### config.mk
export PLATFORM = ihp-sg13g2
export DESIGN_NAME = instr_fetch
export DESIGN_NICKNAME = d
export VERILOG_FILES = /design/src/rtl/if_pkg.sv /design/src/rtl/if_fifo.sv /design/src/rtl/instr_fetch.sv
export SDC_FILE = /design/constraint.sdc
export NUM_CORES = 1
export LEC_CHECK = 0
export ABC_AREA = 1
export ABC_CLOCK_PERIOD_IN_PS = 1250
export BUFFER_PORTS_ARGS = -buffer_cell sg13g2_buf_2
export CAP_MARGIN = 20
export CORE_ASPECT_RATIO = 0.8
export CORE_MARGIN = 20
export CORE_UTILIZATION = 59
export DETAILED_ROUTE_END_ITERATION = 8
export GPL_ROUTABILITY_DRIVEN = 1
export PLACE_DENSITY = 0.91
export SYNTH_ARGS = -nofsm -noshare
export SYNTH_HDL_FRONTEND = slang
export SYNTH_SLANG_ARGS = --single-unit
### constraint.sdc
create_clock -name clk -period 1.25 [get_ports clk]
set_input_delay 0.125 -clock clk [delete_from_list [all_inputs] [get_ports clk]]
set_output_delay 0.125 -clock clk [all_outputs]
set_load 0.03 [all_outputs]
### src/rtl/if_pkg.sv
// rtl/if_pkg.sv - shared types and constants for the instruction fetch unit
//
// Purpose: address/data widths, fetch FSM state encoding, prefetch entry
//          layout and the fetch-address increment helper.

package if_pkg;

  localparam int ADDR_W = 8;
  localparam int DATA_W = 8;

  typedef enum logic [1:0] {
    IDLE = 2'd0,
    REQ  = 2'd1,
    DROP = 2'd2
  } fetch_state_t;

  typedef struct packed {
    logic [ADDR_W-1:0] pc;
    logic [DATA_W-1:0] data;
  } fetch_entry_t;

  // Sequential fetch address; 8'hFF rolls over to 8'h00.
  function automatic logic [ADDR_W-1:0] next_addr(input logic [ADDR_W-1:0] a);
    return a + 8'd1;
  endfunction

endpackage

### src/rtl/if_fifo.sv
// rtl/if_fifo.sv - prefetch FIFO of fetched {pc, data} entries
//
// Purpose: small power-of-two FIFO buffering fetched bytes with their
//          addresses. Flush has priority over push and pop.
// Ports:
//   clk        in   system clock, rising edge
//   rst        in   asynchronous active-low reset
//   push       in   write push_data at the tail
//   push_data  in   entry to write
//   pop        in   drop the head entry
//   flush      in   empty the FIFO (wins over push/pop)
//   count      out  number of stored entries, 0..DEPTH
//   full       out  count == DEPTH
//   empty      out  count == 0
//   head       out  oldest stored entry

module if_fifo
  import if_pkg::*;
#(
  parameter int DEPTH = 4
) (
  input  logic                       clk,
  input  logic                       rst,
  input  logic                       push,
  input  fetch_entry_t               push_data,
  input  logic                       pop,
  input  logic                       flush,
  output logic [$clog2(DEPTH):0]     count,
  output logic                       full,
  output logic                       empty,
  output fetch_entry_t               head
);

  localparam int PW = $clog2(DEPTH);
  localparam int CW = PW + 1;

  fetch_entry_t  mem [DEPTH];
  logic [PW-1:0] rd_ptr;
  logic [PW-1:0] wr_ptr;
  logic          do_push;
  logic          do_pop;

  assign full    = (count == CW'(DEPTH));
  assign empty   = (count == '0);
  assign head    = mem[rd_ptr];
  assign do_push = push && !full;
  assign do_pop  = pop && !empty;

  always_ff @(posedge clk or negedge rst) begin
    if (!rst) begin
      rd_ptr <= '0;
      wr_ptr <= '0;
      count  <= '0;
    end else if (flush) begin
      rd_ptr <= '0;
      wr_ptr <= '0;
      count  <= '0;
    end else begin
      if (do_push) wr_ptr <= wr_ptr + 1'b1;
      if (do_pop)  rd_ptr <= rd_ptr + 1'b1;
      case ({do_push, do_pop})
        2'b10:   count <= count + 1'b1;
        2'b01:   count <= count - 1'b1;
        default: count <= count;
      endcase
    end
  end

  // Storage needs no reset: count gates every read of it.
  always_ff @(posedge clk) begin
    if (do_push && !flush) mem[wr_ptr] <= push_data;
  end

endmodule

### src/rtl/instr_fetch.sv
// rtl/instr_fetch.sv - instruction fetch unit: memory read FSM + prefetch FIFO
//
// Purpose: issues single-outstanding byte reads starting at RESET_ADDR or a
//          redirect target, buffers fetched bytes in if_fifo and presents
//          them to the decoder over valid/ready. A redirect flushes the
//          FIFO; a read already in flight is completed and its data dropped.
// Optional: IF_BYPASS_EN - when the FIFO is empty, an acked byte is shown to
//           the decoder in the same cycle and is not stored if accepted.
// Ports:
//   clk            in   system clock, rising edge
//   rst            in   asynchronous active-low reset
//   redirect       in   one-cycle pulse: restart fetch at redirect_addr
//   redirect_addr  in   new fetch address
//   mem_req        out  read request, held until mem_ack
//   mem_addr       out  read address, stable while mem_req
//   mem_ack        in   read complete
//   mem_rdata      in   read data, valid with mem_ack
//   instr_valid    out  an instruction is presented
//   instr          out  instruction byte
//   instr_pc       out  address of instr
//   instr_ready    in   decoder accepts the presented instruction

module instr_fetch
  import if_pkg::*;
#(
  parameter int          DEPTH      = 4,
  parameter logic [7:0]  RESET_ADDR = 8'h00
) (
  input  logic       clk,
  input  logic       rst,
  input  logic       redirect,
  input  logic [7:0] redirect_addr,
  output logic       mem_req,
  output logic [7:0] mem_addr,
  input  logic       mem_ack,
  input  logic [7:0] mem_rdata,
  output logic       instr_valid,
  output logic [7:0] instr,
  output logic [7:0] instr_pc,
  input  logic       instr_ready
);

  localparam int CW = $clog2(DEPTH) + 1;

  fetch_state_t  state, state_nxt;
  logic [7:0]    fetch_addr, fetch_addr_nxt;
  logic [7:0]    drop_addr, drop_addr_nxt;
  fetch_entry_t  hold;

  logic          fifo_push;
  logic          fifo_pop;
  logic          fifo_flush;
  logic [CW-1:0] fifo_count;
  logic [CW-1:0] count_nxt;
  logic          fifo_full;
  logic          fifo_empty;
  fetch_entry_t  fifo_head;
  fetch_entry_t  fetched;

  logic          bypass_valid;
  logic          bypass_take;

  assign fetched = '{pc: fetch_addr, data: mem_rdata};

`ifdef IF_BYPASS_EN
  assign bypass_valid = fifo_empty && (state == REQ) && mem_ack && !redirect;
`else
  assign bypass_valid = 1'b0;
`endif
  assign bypass_take = bypass_valid && instr_ready;

  // Good data only arrives in REQ; in DROP the ack belongs to a stale address.
  assign fifo_push  = (state == REQ) && mem_ack && !redirect && !bypass_take;
  // A redirect flushes, so a pop in the same cycle is meaningless.
  assign fifo_pop   = !fifo_empty && instr_ready && !redirect;
  assign count_nxt  = fifo_count + CW'(fifo_push) - CW'(fifo_pop);

  if_fifo #(.DEPTH(DEPTH)) u_fifo (
    .clk       (clk),
    .rst       (rst),
    .push      (fifo_push),
    .push_data (fetched),
    .pop       (fifo_pop),
    .flush     (fifo_flush),
    .count     (fifo_count),
    .full      (fifo_full),
    .empty     (fifo_empty),
    .head      (fifo_head)
  );

  always_ff @(posedge clk or negedge rst) begin
    if (!rst) begin
      state      <= IDLE;
      fetch_addr <= RESET_ADDR;
      drop_addr  <= RESET_ADDR;
    end else begin
      state      <= state_nxt;
      fetch_addr <= fetch_addr_nxt;
      drop_addr  <= drop_addr_nxt;
    end
  end

  always_comb begin
    state_nxt      = state;
    fetch_addr_nxt = fetch_addr;
    drop_addr_nxt  = drop_addr;
    fifo_flush     = 1'b0;
    case (state)
      IDLE: begin
        if (redirect) begin
          fifo_flush     = 1'b1;
          fetch_addr_nxt = redirect_addr;
          state_nxt      = REQ;
        end else if (!fifo_full) begin
          state_nxt = REQ;
        end
      end
      REQ: begin
        if (redirect) begin
          fifo_flush     = 1'b1;
          fetch_addr_nxt = redirect_addr;
          if (mem_ack) begin
            state_nxt = REQ;
          end else begin
            // Keep the in-flight address on the bus until its ack.
            drop_addr_nxt = fetch_addr;
            state_nxt     = DROP;
          end
        end else if (mem_ack) begin
          fetch_addr_nxt = next_addr(fetch_addr);
          // Only re-request with guaranteed room so an ack never overflows.
          state_nxt      = (count_nxt < CW'(DEPTH)) ? REQ : IDLE;
        end
      end
      DROP: begin
        if (redirect) begin
          fifo_flush     = 1'b1;
          fetch_addr_nxt = redirect_addr;
        end
        if (mem_ack) state_nxt = REQ;
      end
      default: state_nxt = IDLE;
    endcase
  end

  assign mem_req  = (state != IDLE);
  assign mem_addr = (state == DROP) ? drop_addr : fetch_addr;

  // Last presented entry, so instr/instr_pc hold once the FIFO drains.
  always_ff @(posedge clk or negedge rst) begin
    if (!rst) begin
      hold <= '0;
    end else if (!fifo_empty) begin
      hold <= fifo_head;
    end else if (bypass_valid) begin
      hold <= fetched;
    end
  end

  assign instr_valid = !fifo_empty || bypass_valid;
  assign instr       = !fifo_empty ? fifo_head.data
                     : bypass_valid ? mem_rdata : hold.data;
  assign instr_pc    = !fifo_empty ? fifo_head.pc
                     : bypass_valid ? fetch_addr : hold.pc;

endmodule

==> run metrics, run 1 <==
fmax=612 MHz; GRT Metal3 Usage=14.8%; CTS Buffer Depth=2; GP Congestion=0.502; WL/cell=35.8 µm; multi-input logic area=3240 µm²; HP Class=in2reg; Distinct cells, synth=22; Avg Inst Size Synth=16.4 µm²; Hold Path End=fetch_addr[4]$_DFFE_PN0P_; min Tclk post-route=1630 ps; crit-path leading delay family=compound AO/OA/AOI/OAI gates; Crit. End Element=output port; Total GRT Usage=10.8%; Commonest cells post-synth=o21ai_1 (138), dfrbpq_1 (105), nand2_1 (103); first-pass GRT wire length=32.0 mm; # diodes=0; synth warn=1; port bufs=46; violated checks=fanout limit, setup timing; drt total wl=27.5 mm; clock root cell=buf_4; Rows=28; register bit count reported by yosys=105; Hold Crit Start=redirect_addr[4]; Cell Area, Synth=8950 µm²; share of layout cells above drive strength 1=22.3%; Sink Count=105; ranking of synthesized cells by area=dfrbpq_1 (57%), o21ai_1 (14%), nand2_1 (8.3%); final hold viol count=0; Critical Path Start Type=register; TritonCTS Buffers=17; Detailed Place HPWL=13.6 mm; Most Crowded Layer GR=Metal2; status=complete, but fails checks; Metal4 usage=1.22%; vias=5,504; starting density of the core=61.6%; Worst R2R End=u_fifo.mem[2][1]$_DFFE_PP_; fin. max-slew vios=0; Layout Nets=783; antenna violations before repair=0; Worst Setup SP=u_fifo.rd_ptr[0]$_DFFE_PN0P_; H-tree depth=4; final setup margin=-384 ps; CP max stage delay=220 ps; area grow syn2layout=34.0%; Lkg Pwr=289 nW; Crit-path slowest cell=dfrbpq_2; FF+latch area=5160 µm²; PwrDens=1230 nW/µm²; count leader, synth=o21ai_1; largest area contributor in the netlist=dfrbpq_1; Final Cycle Share=131%; top_reg_cell synth=dfrbpq_1; worst vdd ir=26,000 µV; CP Max Fanout=7; Post-route DRC=0; Slew headroom=88.6%; cell-by-cell trace of the critical path=inv_4 -> buf_8 -> buf_16 -> buf_16 -> o21ai_1 -> o21ai_1 -> mux2_2 -> buf_8; Die Ht=150 µm; Worst Tran Pin Value=285 ps; Setup Crit Path Kind=reg2out; placed cell area=10,000 µm²; CP arrival=1510 ps; gr ovfl total=0; max-cap violation count=0; largest net degree at the start of global routing=17; Setup violations, final=94; pins over their fanout limit=1; final instance area=12,000 µm²; R2R setup slack=-150 ps; Reg2Reg Depth=10; post-synth top area share=57.4%; Buf/Inv on CP=5; worst path required time=1120 ps; drt pass-1 iters=5; IO Pins=47; die area=26,700 µm²; clock slew at the register clock pins of the worst setup and hold paths=40 ps; Metal2 GRT Util=29.0%; worst-case clock skew=5.98 ps; # fillers=402; Core ar.=14,500 µm²; hold depth=3; Skew-Pair Late Insertion Delay=350 ps; DR vias/cell=7.18; setup_tns=-9870 ps; vias in the first global route=4,554; worst reg2reg startpoint=state[1]$_DFFE_PN0P_; Die X=178 µm; CTS tree=built; Post-DRT Antenna Nets=0; post-synthesis sequential area ratio=57.4%; initial DRC count=766; Post-Syn Instances=546; RSZ-0062 raised after global routing=yes; Taps Inserted=0
[worst max path at each step]
stage,end,cells after the start
after floorplan,hold[10]$_DFFE_PN0N_,5
after global placement,u_fifo.mem[2][11]$_DFFE_PP_,9
after detailed placement,instr[7],9
after CTS,instr_pc[0],8
after global routing,instr_pc[2],9
final,instr[7],8
[per-stage QoR]
step | util (%) | worst slack (ps) | std cells | hold slack (ps) | total power [W]
after floorplan | - | 84.1 | 609 | 207 | 0.00928
after global placement | 68.8 | 109 | 682 | 276 | 0.0104
after detailed placement | 68.9 | -37.9 | 684 | 282 | 0.0107
after CTS | 76.6 | -226 | 732 | 11.5 | 0.0135
after global routing | 82.6 | -470 | 767 | 13.7 | 0.0152
final | 82.6 | -384 | 767 | 31.6 | 0.0148
[power by group]
group	switching [W]	internal [W]	total, W
registers	0.000593	0.00640	0.00699
logic	0.00332	0.00259	0.00591
clock network	0.000890	0.000986	0.00188
total	0.00480	0.00997	0.0148
[registers in the layout, indices dropped and copies added, names as in the netlist]
signal	cells
u_fifo.mem	64
u_fifo.rd_ptr	2
hold	16
u_fifo.count	3
u_fifo.wr_ptr	2
state	2
fetch_addr	8
drop_addr	8
[timing repair]
item,4_1_cts,5_1_grt
hold buffers,6,0
resized for setup,70,95
endpoints found under the hold margin,6,0
setup endpoints to repair,40,89
pin swaps,23,27
setup buffers,19,37
[layer usage]
metal	share of wire [%]	wire [µm]	vias up
Metal1	-	-	2272
Metal2	45	12400	2585
Metal3	38	10400	613
Metal4	16	4390	34
Metal5	0.87	238	-
[placed cells by master (no fill, tap or decap), drive strengths merged, types with 5 or more instances in the layout]
cell type,n
mux2,16
a21oi,30
a22oi,7
dlygate4sd3,6
o21ai,138
nor3,5
dfrbpq,105
nor2,34
nand2,109
nand3,9
inv,64
tiehi,64
buf,176
[logic make-up (layout without fill, tap and decap cells)]
| logic type | after synthesis | after routing | share of synthesized area [%] |
|---|---|---|---|
| AND/OR/NAND/NOR | 161 | 161 | 13.8 |
| buffers and inverters | 88 | 246 | 7.54 |
| multiplexers | 16 | 16 | 3.24 |
| other | 1 | 64 | 0.0811 |
| AO/OA/AOI/OAI | 175 | 175 | 17.9 |
| flip-flops | 105 | 105 | 57.4 |
[worst register-to-register path, delay by kind of cell (launching register included)]
kind                   cells  stage delay (ps)
buffers and inverters      5              430
AND/OR/NAND/NOR            4              480
flip-flops                 1              210
AO/OA/AOI/OAI              1              130
[layout make-up]
cell class                      instances  area share, %
Sequential cell                       105           43.0
Multi-Input combinational cell        352           27.0
Timing Repair Buffer                  165           19.8
Tie cell                               64           3.87
Clock buffer                           17           3.27
Inverter                               57           2.78
Clock inverter                          7          0.318
Power figures use the tool's default switching activity.
==> run 2: changes to the inputs <==
--- a/config.mk
+++ b/config.mk
@@ -9,12 +9,14 @@
 export ABC_CLOCK_PERIOD_IN_PS = 1250
 export BUFFER_PORTS_ARGS = -buffer_cell sg13g2_buf_2
 export CAP_MARGIN = 20
+export CELL_PAD_IN_SITES_DETAIL_PLACEMENT = 0
+export CELL_PAD_IN_SITES_GLOBAL_PLACEMENT = 1
 export CORE_ASPECT_RATIO = 0.8
 export CORE_MARGIN = 20
-export CORE_UTILIZATION = 59
+export CORE_UTILIZATION = 47
 export DETAILED_ROUTE_END_ITERATION = 8
 export GPL_ROUTABILITY_DRIVEN = 1
-export PLACE_DENSITY = 0.91
+export PLACE_DENSITY = 0.9
 export SYNTH_ARGS = -nofsm -noshare
 export SYNTH_HDL_FRONTEND = slang
 export SYNTH_SLANG_ARGS = --single-unit
==> run 2 against run 1 <==
The run still ends with fanout limit, setup timing unresolved. Critical path depth is the same. Global-route usage shrank 3.6 points. Non-clock buffer count shrank 41. First-iteration DRC count shrank 74%. Flip-flop and latch count is the same. Power shrank 0.77%. Sequential power shrank 2%. Sequential share of layout area grew 1.4 points. Maximum frequency grew 20%. Cell count shrank 5.3%.
==> run metrics, run 2 (synthesis results as in run 1) <==
Worst Tran Pin Value=267 ps (-17.7 ps); Hold Crit Start=redirect_addr[3]; gr ovfl total=0 (unchanged); port bufs=46 (unchanged); # fillers=884 (+120%); first-pass GRT wire length=26.0 mm (-19%); GP Congestion=0.478 (-4.8%); Worst R2R End=u_fifo.mem[3][10]$_DFFE_PP_; non-filler cells, final=726 (-5.3%); Slew headroom=89.3% (+0.71 points); drt pass-1 iters=4 (-1); CP max stage delay=200 ps (-20 ps); Die X=194 µm (+9.3%); Core ar.=18,100 µm² (+24%); Metal4 wire length=242 µm (-94%); starting density of the core=49.6% (-12 points); max reg flops=64 (unchanged); Crit-path slowest cell=dfrbpq_2; PwrDens=1260 nW/µm² (+2.6%); R2R setup slack=70 ps (+220 ps); Taps Inserted=0 (unchanged); largest net degree at the start of global routing=17 (unchanged); Die Ht=163 µm (+8.8%); largest register by flop count=u_fifo.mem; antenna violations before repair=0 (unchanged); die area=31,800 µm² (+19%); top sig layer=Metal4; share of layout cells above drive strength 1=18.0% (-4.3 points); CTS tree=built; worst path required time=1120 ps (about the same); most common cell after layout, fill and taps aside=o21ai_1; pins over their fanout limit=1 (unchanged); max-cap violation count=0 (unchanged); area grow syn2layout=29.6%; most frequent cells in the layout=o21ai_1 (138), nand2_1 (101), dfrbpq_1 (100); HP Class=in2reg; multi-input logic area=3190 µm² (-1.4%); WL Metal2=8.71 mm (-30%); final setup margin=-107 ps (+277 ps); TritonCTS Buffers=17 (unchanged); Setup Crit Path Kind=reg2out; worst-case clock skew=5.74 ps (-0.234 ps); min Tclk post-route=1360 ps (-277 ps); # diodes=0 (unchanged); vias=4,048 (-26%); CP arrival=1230 ps (-280 ps); CTS Buffer Depth=2 (unchanged); RSZ-0062 raised after global routing=yes; placed cell count=681 (-0.44%); Sink Count=105 (unchanged); Detailed Place HPWL=12.3 mm (-9.4%); final instance area=11,600 µm² (-3.3%); FF+latch area=5150 µm² (about the same); Final Util=64.3% (-18 points); CP Max Fanout=7 (unchanged); WL/cell=23.2 µm (-35%); placed cell area=9960 µm² (-0.56%); crit-path leading delay family=buffers and inverters; Post-DRT Antenna Nets=0 (unchanged); IO Pins=47 (unchanged); cell-by-cell trace of the critical path=inv_4 -> buf_2 -> buf_16 -> buf_8 -> o21ai_1 -> o21ai_1 -> mux2_1 -> buf_8; Layout Nets=742 (-5.2%); initial DRC count=201 (-74%); drt total wl=16.9 mm (-39%); Rows=31 (+11%); Final Cycle Share=109% (-22 points); Total GRT Usage=7.19% (-3.6 points); Hold Path End=fetch_addr[3]$_DFFE_PN0P_; clock slew at the register clock pins of the worst setup and hold paths=30 ps (about the same); clock root cell=buf_8; routed length on Metal3=7.91 mm (-24%); DR vias/cell=5.58 (-22%); Reg2Reg Depth=8 (-2); final hold viol count=0 (unchanged); Post-route DRC=0 (unchanged); Critical Path Start Type=register; Setup violations, final=15 (-84%); Crit. End Element=output port; H-tree depth=4 (unchanged); Buf/Inv on CP=5 (unchanged); hold depth=3 (unchanged); Lkg Pwr=492 nW (+70%); status=complete, but fails checks; vias in the first global route=4,108 (-9.8%); fin. max-slew vios=0 (unchanged); worst vdd ir=17,500 µV (-33%); Skew-Pair Late Insertion Delay=300 ps (-50 ps); fmax=737 MHz (+20%); violated checks=fanout limit, setup timing; registers with the most flip-flops=u_fifo.mem x64, hold x16; worst reg2reg startpoint=state[1]$_DFFE_PN0P_
run 2: cell count changes in the layout (fill, tap and decap cells not counted), sizes merged:
cell,delta
dlygate4sd3,-3
buf,-38
run 2: worst max path at each step:
stage / startpoint / endpoint / cells past startpoint
after floorplan: u_fifo.count[2]$_DFFE_PN0P_ / hold[10]$_DFFE_PN0N_ / 5
final: u_fifo.rd_ptr[0]$_DFFE_PN0P_ / instr[2] / 8
after detailed placement: state[0]$_DFFE_PN0P_ / u_fifo.mem[3][10]$_DFFE_PP_ / 7
after global placement: state[1]$_DFFE_PN0P_ / u_fifo.mem[0][0]$_DFFE_PP_ / 9
after global routing: u_fifo.rd_ptr[0]$_DFFE_PN0P_ / instr[1] / 8
after CTS: u_fifo.rd_ptr[0]$_DFFE_PN0P_ / instr_pc[2] / 8
run 2: final cells by class:
class | instances | share of cell area [%]
Tie cell | 64 | 4.00
Clock buffer | 17 | 6.46
Clock inverter | 7 | 0.328
Timing Repair Buffer | 124 | 14.4
Inverter | 57 | 2.85
Sequential cell | 105 | 44.4
Multi-Input combinational cell | 352 | 27.5
run 2: what timing repair did:
action,4_1_cts,5_1_grt
endpoints found under the hold margin,3,0
hold buffers,3,0
setup buffers,10,9
setup endpoints to repair,23,79
gates resized for setup,76,27
pin swaps,11,16
run 2: power breakdown:
group	internal, W	switching [W]
clock	0.00193	0.000951
sequential	0.00640	0.000425
combinational	0.00235	0.00260
total	0.0107	0.00398
run 2: through the flow:
stage / hold slack (ps) / worst slack, ps / total power, W / TNS, ps
floorplan: 207 / 84.1 / 0.00928 / 0
global placement: 278 / 99.5 / 0.0105 / 0
detailed placement: 279 / 27.5 / 0.0106 / 0
CTS: 1.01 / -113 / 0.0145 / -1190
global route: 0.859 / -187 / 0.0153 / -2340
finish: 8.08 / -107 / 0.0147 / -1130
run 2: per-layer routing:
layer / track usage (%) / vias up
Metal5: 0 / -
Metal4: 0.0704 / 0
Metal3: 12.5 / 50
Metal2: 16.6 / 1827
Metal1: - / 2171
run 2: tightest hold or removal path, stage by stage:
cell and delay, ps:
buf_2 60, nand2_1 40, a22oi_1 50
==> run 3: changes to the inputs <==
--- a/config.mk
+++ b/config.mk
@@ -6,7 +6,7 @@
 export NUM_CORES = 1
 export LEC_CHECK = 0
 export ABC_AREA = 1
-export ABC_CLOCK_PERIOD_IN_PS = 1250
+export ABC_CLOCK_PERIOD_IN_PS = 1450
 export BUFFER_PORTS_ARGS = -buffer_cell sg13g2_buf_2
 export CAP_MARGIN = 20
 export CELL_PAD_IN_SITES_DETAIL_PLACEMENT = 0
==> constraint.sdc (replaced) <==
create_clock -name clk -period 1.45 [get_ports clk]
set_input_delay 0.145 -clock clk [delete_from_list [all_inputs] [get_ports clk]]
set_output_delay 0.145 -clock clk [all_outputs]
set_load 0.03 [all_outputs]
==> run 3 against run 2 <==
The run ends with fanout limit unresolved. Power decreased by 20%. Register-to-register slack better by 60 ps. Flip-flop and latch count did not move. Setup slack better by 200 ps. Worst hold slack gained 19 ps. Largest power group unchanged. First-iteration DRC count fell by 9.0%. Routed wire length decreased by 3.4%. Critical endpoint is now instr_pc[2]. Die area stayed put. Critical path type unchanged.
==> run metrics, run 3 (synthesis results as in run 1) <==
CTS tree=built; crit-path leading delay family=buffers and inverters; Core ar.=18,100 µm² (unchanged); Crit. End Element=output port; H-tree depth=4 (unchanged); port bufs=46 (unchanged); worst path required time=1310 ps (+190 ps); Crit-path slowest cell=dfrbpq_2; registers with the most flip-flops=u_fifo.mem x64, hold x16; Detailed Place HPWL=12.3 mm (about the same); min Tclk post-route=1360 ps; fmax=736 MHz; CP max stage delay=200 ps (about the same); hold buffers post-CTS=0 (-3); pins over their fanout limit=1 (unchanged); cell-by-cell trace of the critical path=inv_4 -> buf_16 -> buf_4 -> a21oi_1 -> o21ai_1 -> o21ai_1 -> mux2_1 -> buf_4; CTS Buffer Depth=2 (unchanged); most frequent cells in the layout=o21ai_1 (138), dfrbpq_1 (103), nand2_1 (102); Post-DRT Antenna Nets=0 (unchanged); initial DRC count=183 (-9.0%); largest register by flop count=u_fifo.mem; clock slew at the register clock pins of the worst setup and hold paths=30 ps (about the same); violated checks=fanout limit; max-cap violation count=0 (unchanged); Post-route DRC=0 (unchanged); clock root cell=buf_8; Die X=194 µm (unchanged); worst vdd ir=19,800 µV (+13%); largest net degree at the start of global routing=17 (unchanged); Lkg Pwr=520 nW (+5.7%); Final Cycle Share=93.8%; CP arrival=1210 ps (-20 ps); Buf/Inv on CP=4 (-1); Setup violations, final=0 (-15); PwrDens=1080 nW/µm² (-15%); fin. max-slew vios=0 (unchanged); Die Ht=163 µm (unchanged); WL/cell=22.9 µm (-1.3%); Taps Inserted=0 (unchanged); final instance area=10,900 µm² (-5.8%); DR vias/cell=5.70 (+2.3%); GP Congestion=0.479 (about the same); Total GRT Usage=7.03% (-0.16 points); worst-case clock skew=7.44 ps (+1.69 ps); Place WS=137 ps (+110 ps); placed cell area=9920 µm² (-0.35%); # diodes=0 (unchanged); antenna violations before repair=0 (unchanged); TritonCTS Buffers=17 (unchanged); final hold viol count=0 (unchanged); Setup Crit Path Kind=reg2out; CP Max Fanout=8 (+1); gr ovfl total=0 (unchanged); vias=4,055 (+0.17%); Skew-Pair Late Insertion Delay=300 ps (about the same); IO Pins=47 (unchanged); final setup margin=90.5 ps (+197 ps); HP Class=in2reg; first-pass GRT wire length=25.7 mm (-1.1%); Worst Tran Pin Value=266 ps (-1.48 ps); vias in the first global route=4,123 (+0.37%); die area=31,800 µm² (unchanged); starting density of the core=49.6% (unchanged); Rows=31 (unchanged); status=complete, but fails checks; area grow syn2layout=22.0%; share of layout cells above drive strength 1=14.2% (-3.8 points); drt pass-1 iters=4 (unchanged); RSZ-0062 raised after global routing=yes; max reg flops=64 (unchanged); most common cell after layout, fill and taps aside=o21ai_1; drt total wl=16.3 mm (-3.4%); Sink Count=105 (unchanged); Slew headroom=89.4% (about the same); # fillers=918 (+3.8%); Layout Nets=727 (-2.0%); Critical Path Start Type=register
run 3: cell count changes in the layout (fill, tap and decap cells not counted), moves of 3 or more:
cell | before | now
dfrbpq_2 | 5 | 2
buf_16 | 20 | 17
a21oi_1 | 21 | 28
buf_2 | 43 | 50
dlygate4sd3_1 | 3 | 0
buf_1 | 39 | 45
buf_8 | 30 | 5
a21oi_2 | 9 | 2
buf_4 | 6 | 9
dfrbpq_1 | 100 | 103
run 3: area by class of cell:
cell class                 instances  area [µm²]  area share (%)
multi-input combinational        352        3150            28.8
timing repair buffer             109        1050            9.61
clock inverter                     7        38.1           0.349
clock buffer                      17         749            6.86
inverter                          57         330            3.02
tie                               64         464            4.25
sequential                       105        5150            47.1
run 3: repair_timing:
| action | in CTS | in global routing |
|---|---|---|
| setup endpoints to repair | 16 | 20 |
| pin swaps | 0 | 4 |
| setup buffers | 0 | 5 |
| gates resized for setup | 11 | 28 |
run 3: final timing paths:
check                                        startpoint                          to  slack [ps]  cells after the start
min reg2reg                  u_fifo.mem[2][5]$_DFFE_PP_  u_fifo.mem[2][5]$_DFFE_PP_         290                      2
max                        u_fifo.rd_ptr[0]$_DFFE_PN0P_                 instr_pc[2]          90                      8
min                                    redirect_addr[0]   fetch_addr[0]$_DFFE_PN0P_          30                      3
min in group asynchronous                           rst         hold[6]$_DFFE_PN0N_         120                      1
max reg2reg                        state[0]$_DFFE_PN0P_  u_fifo.mem[2][4]$_DFFE_PP_         130                      8
max in group asynchronous                           rst         hold[0]$_DFFE_PN0N_         990                      2
run 3: tightest hold or removal path: cells and delay by family:
family                 cells  cell delay (ps)
AO/OA/AOI/OAI              1               50
buffers and inverters      1               60
AND/OR/NAND/NOR            1               30
run 3: through the flow:
step                TNS, ps  hold WS (ps)  cells  utilization, %  power, W
finish                    0          26.8    711            60.5    0.0118
global route          -14.1          21.9    711            60.5    0.0124
CTS                       0          9.12    706            59.5    0.0116
detailed placement        0           281    682            55.0   0.00909
global placement          0           273    682            55.0   0.00900
floorplan                 0           227    609               -   0.00800
run 3: per-layer routing:
layer / track usage [%] / routed length, µm / up-vias
Metal3: 12.2 / 7760 / 67
Metal5: 0 / 0 / -
Metal1: - / - / 2146
Metal4: 0.0704 / 279 / 0
Metal2: 16.3 / 8260 / 1842
run 3: power by group:
group | internal [W] | switching (W)
Clock | 0.00166 | 0.000833
Combinational | 0.00137 | 0.00206
Sequential | 0.00551 | 0.000358
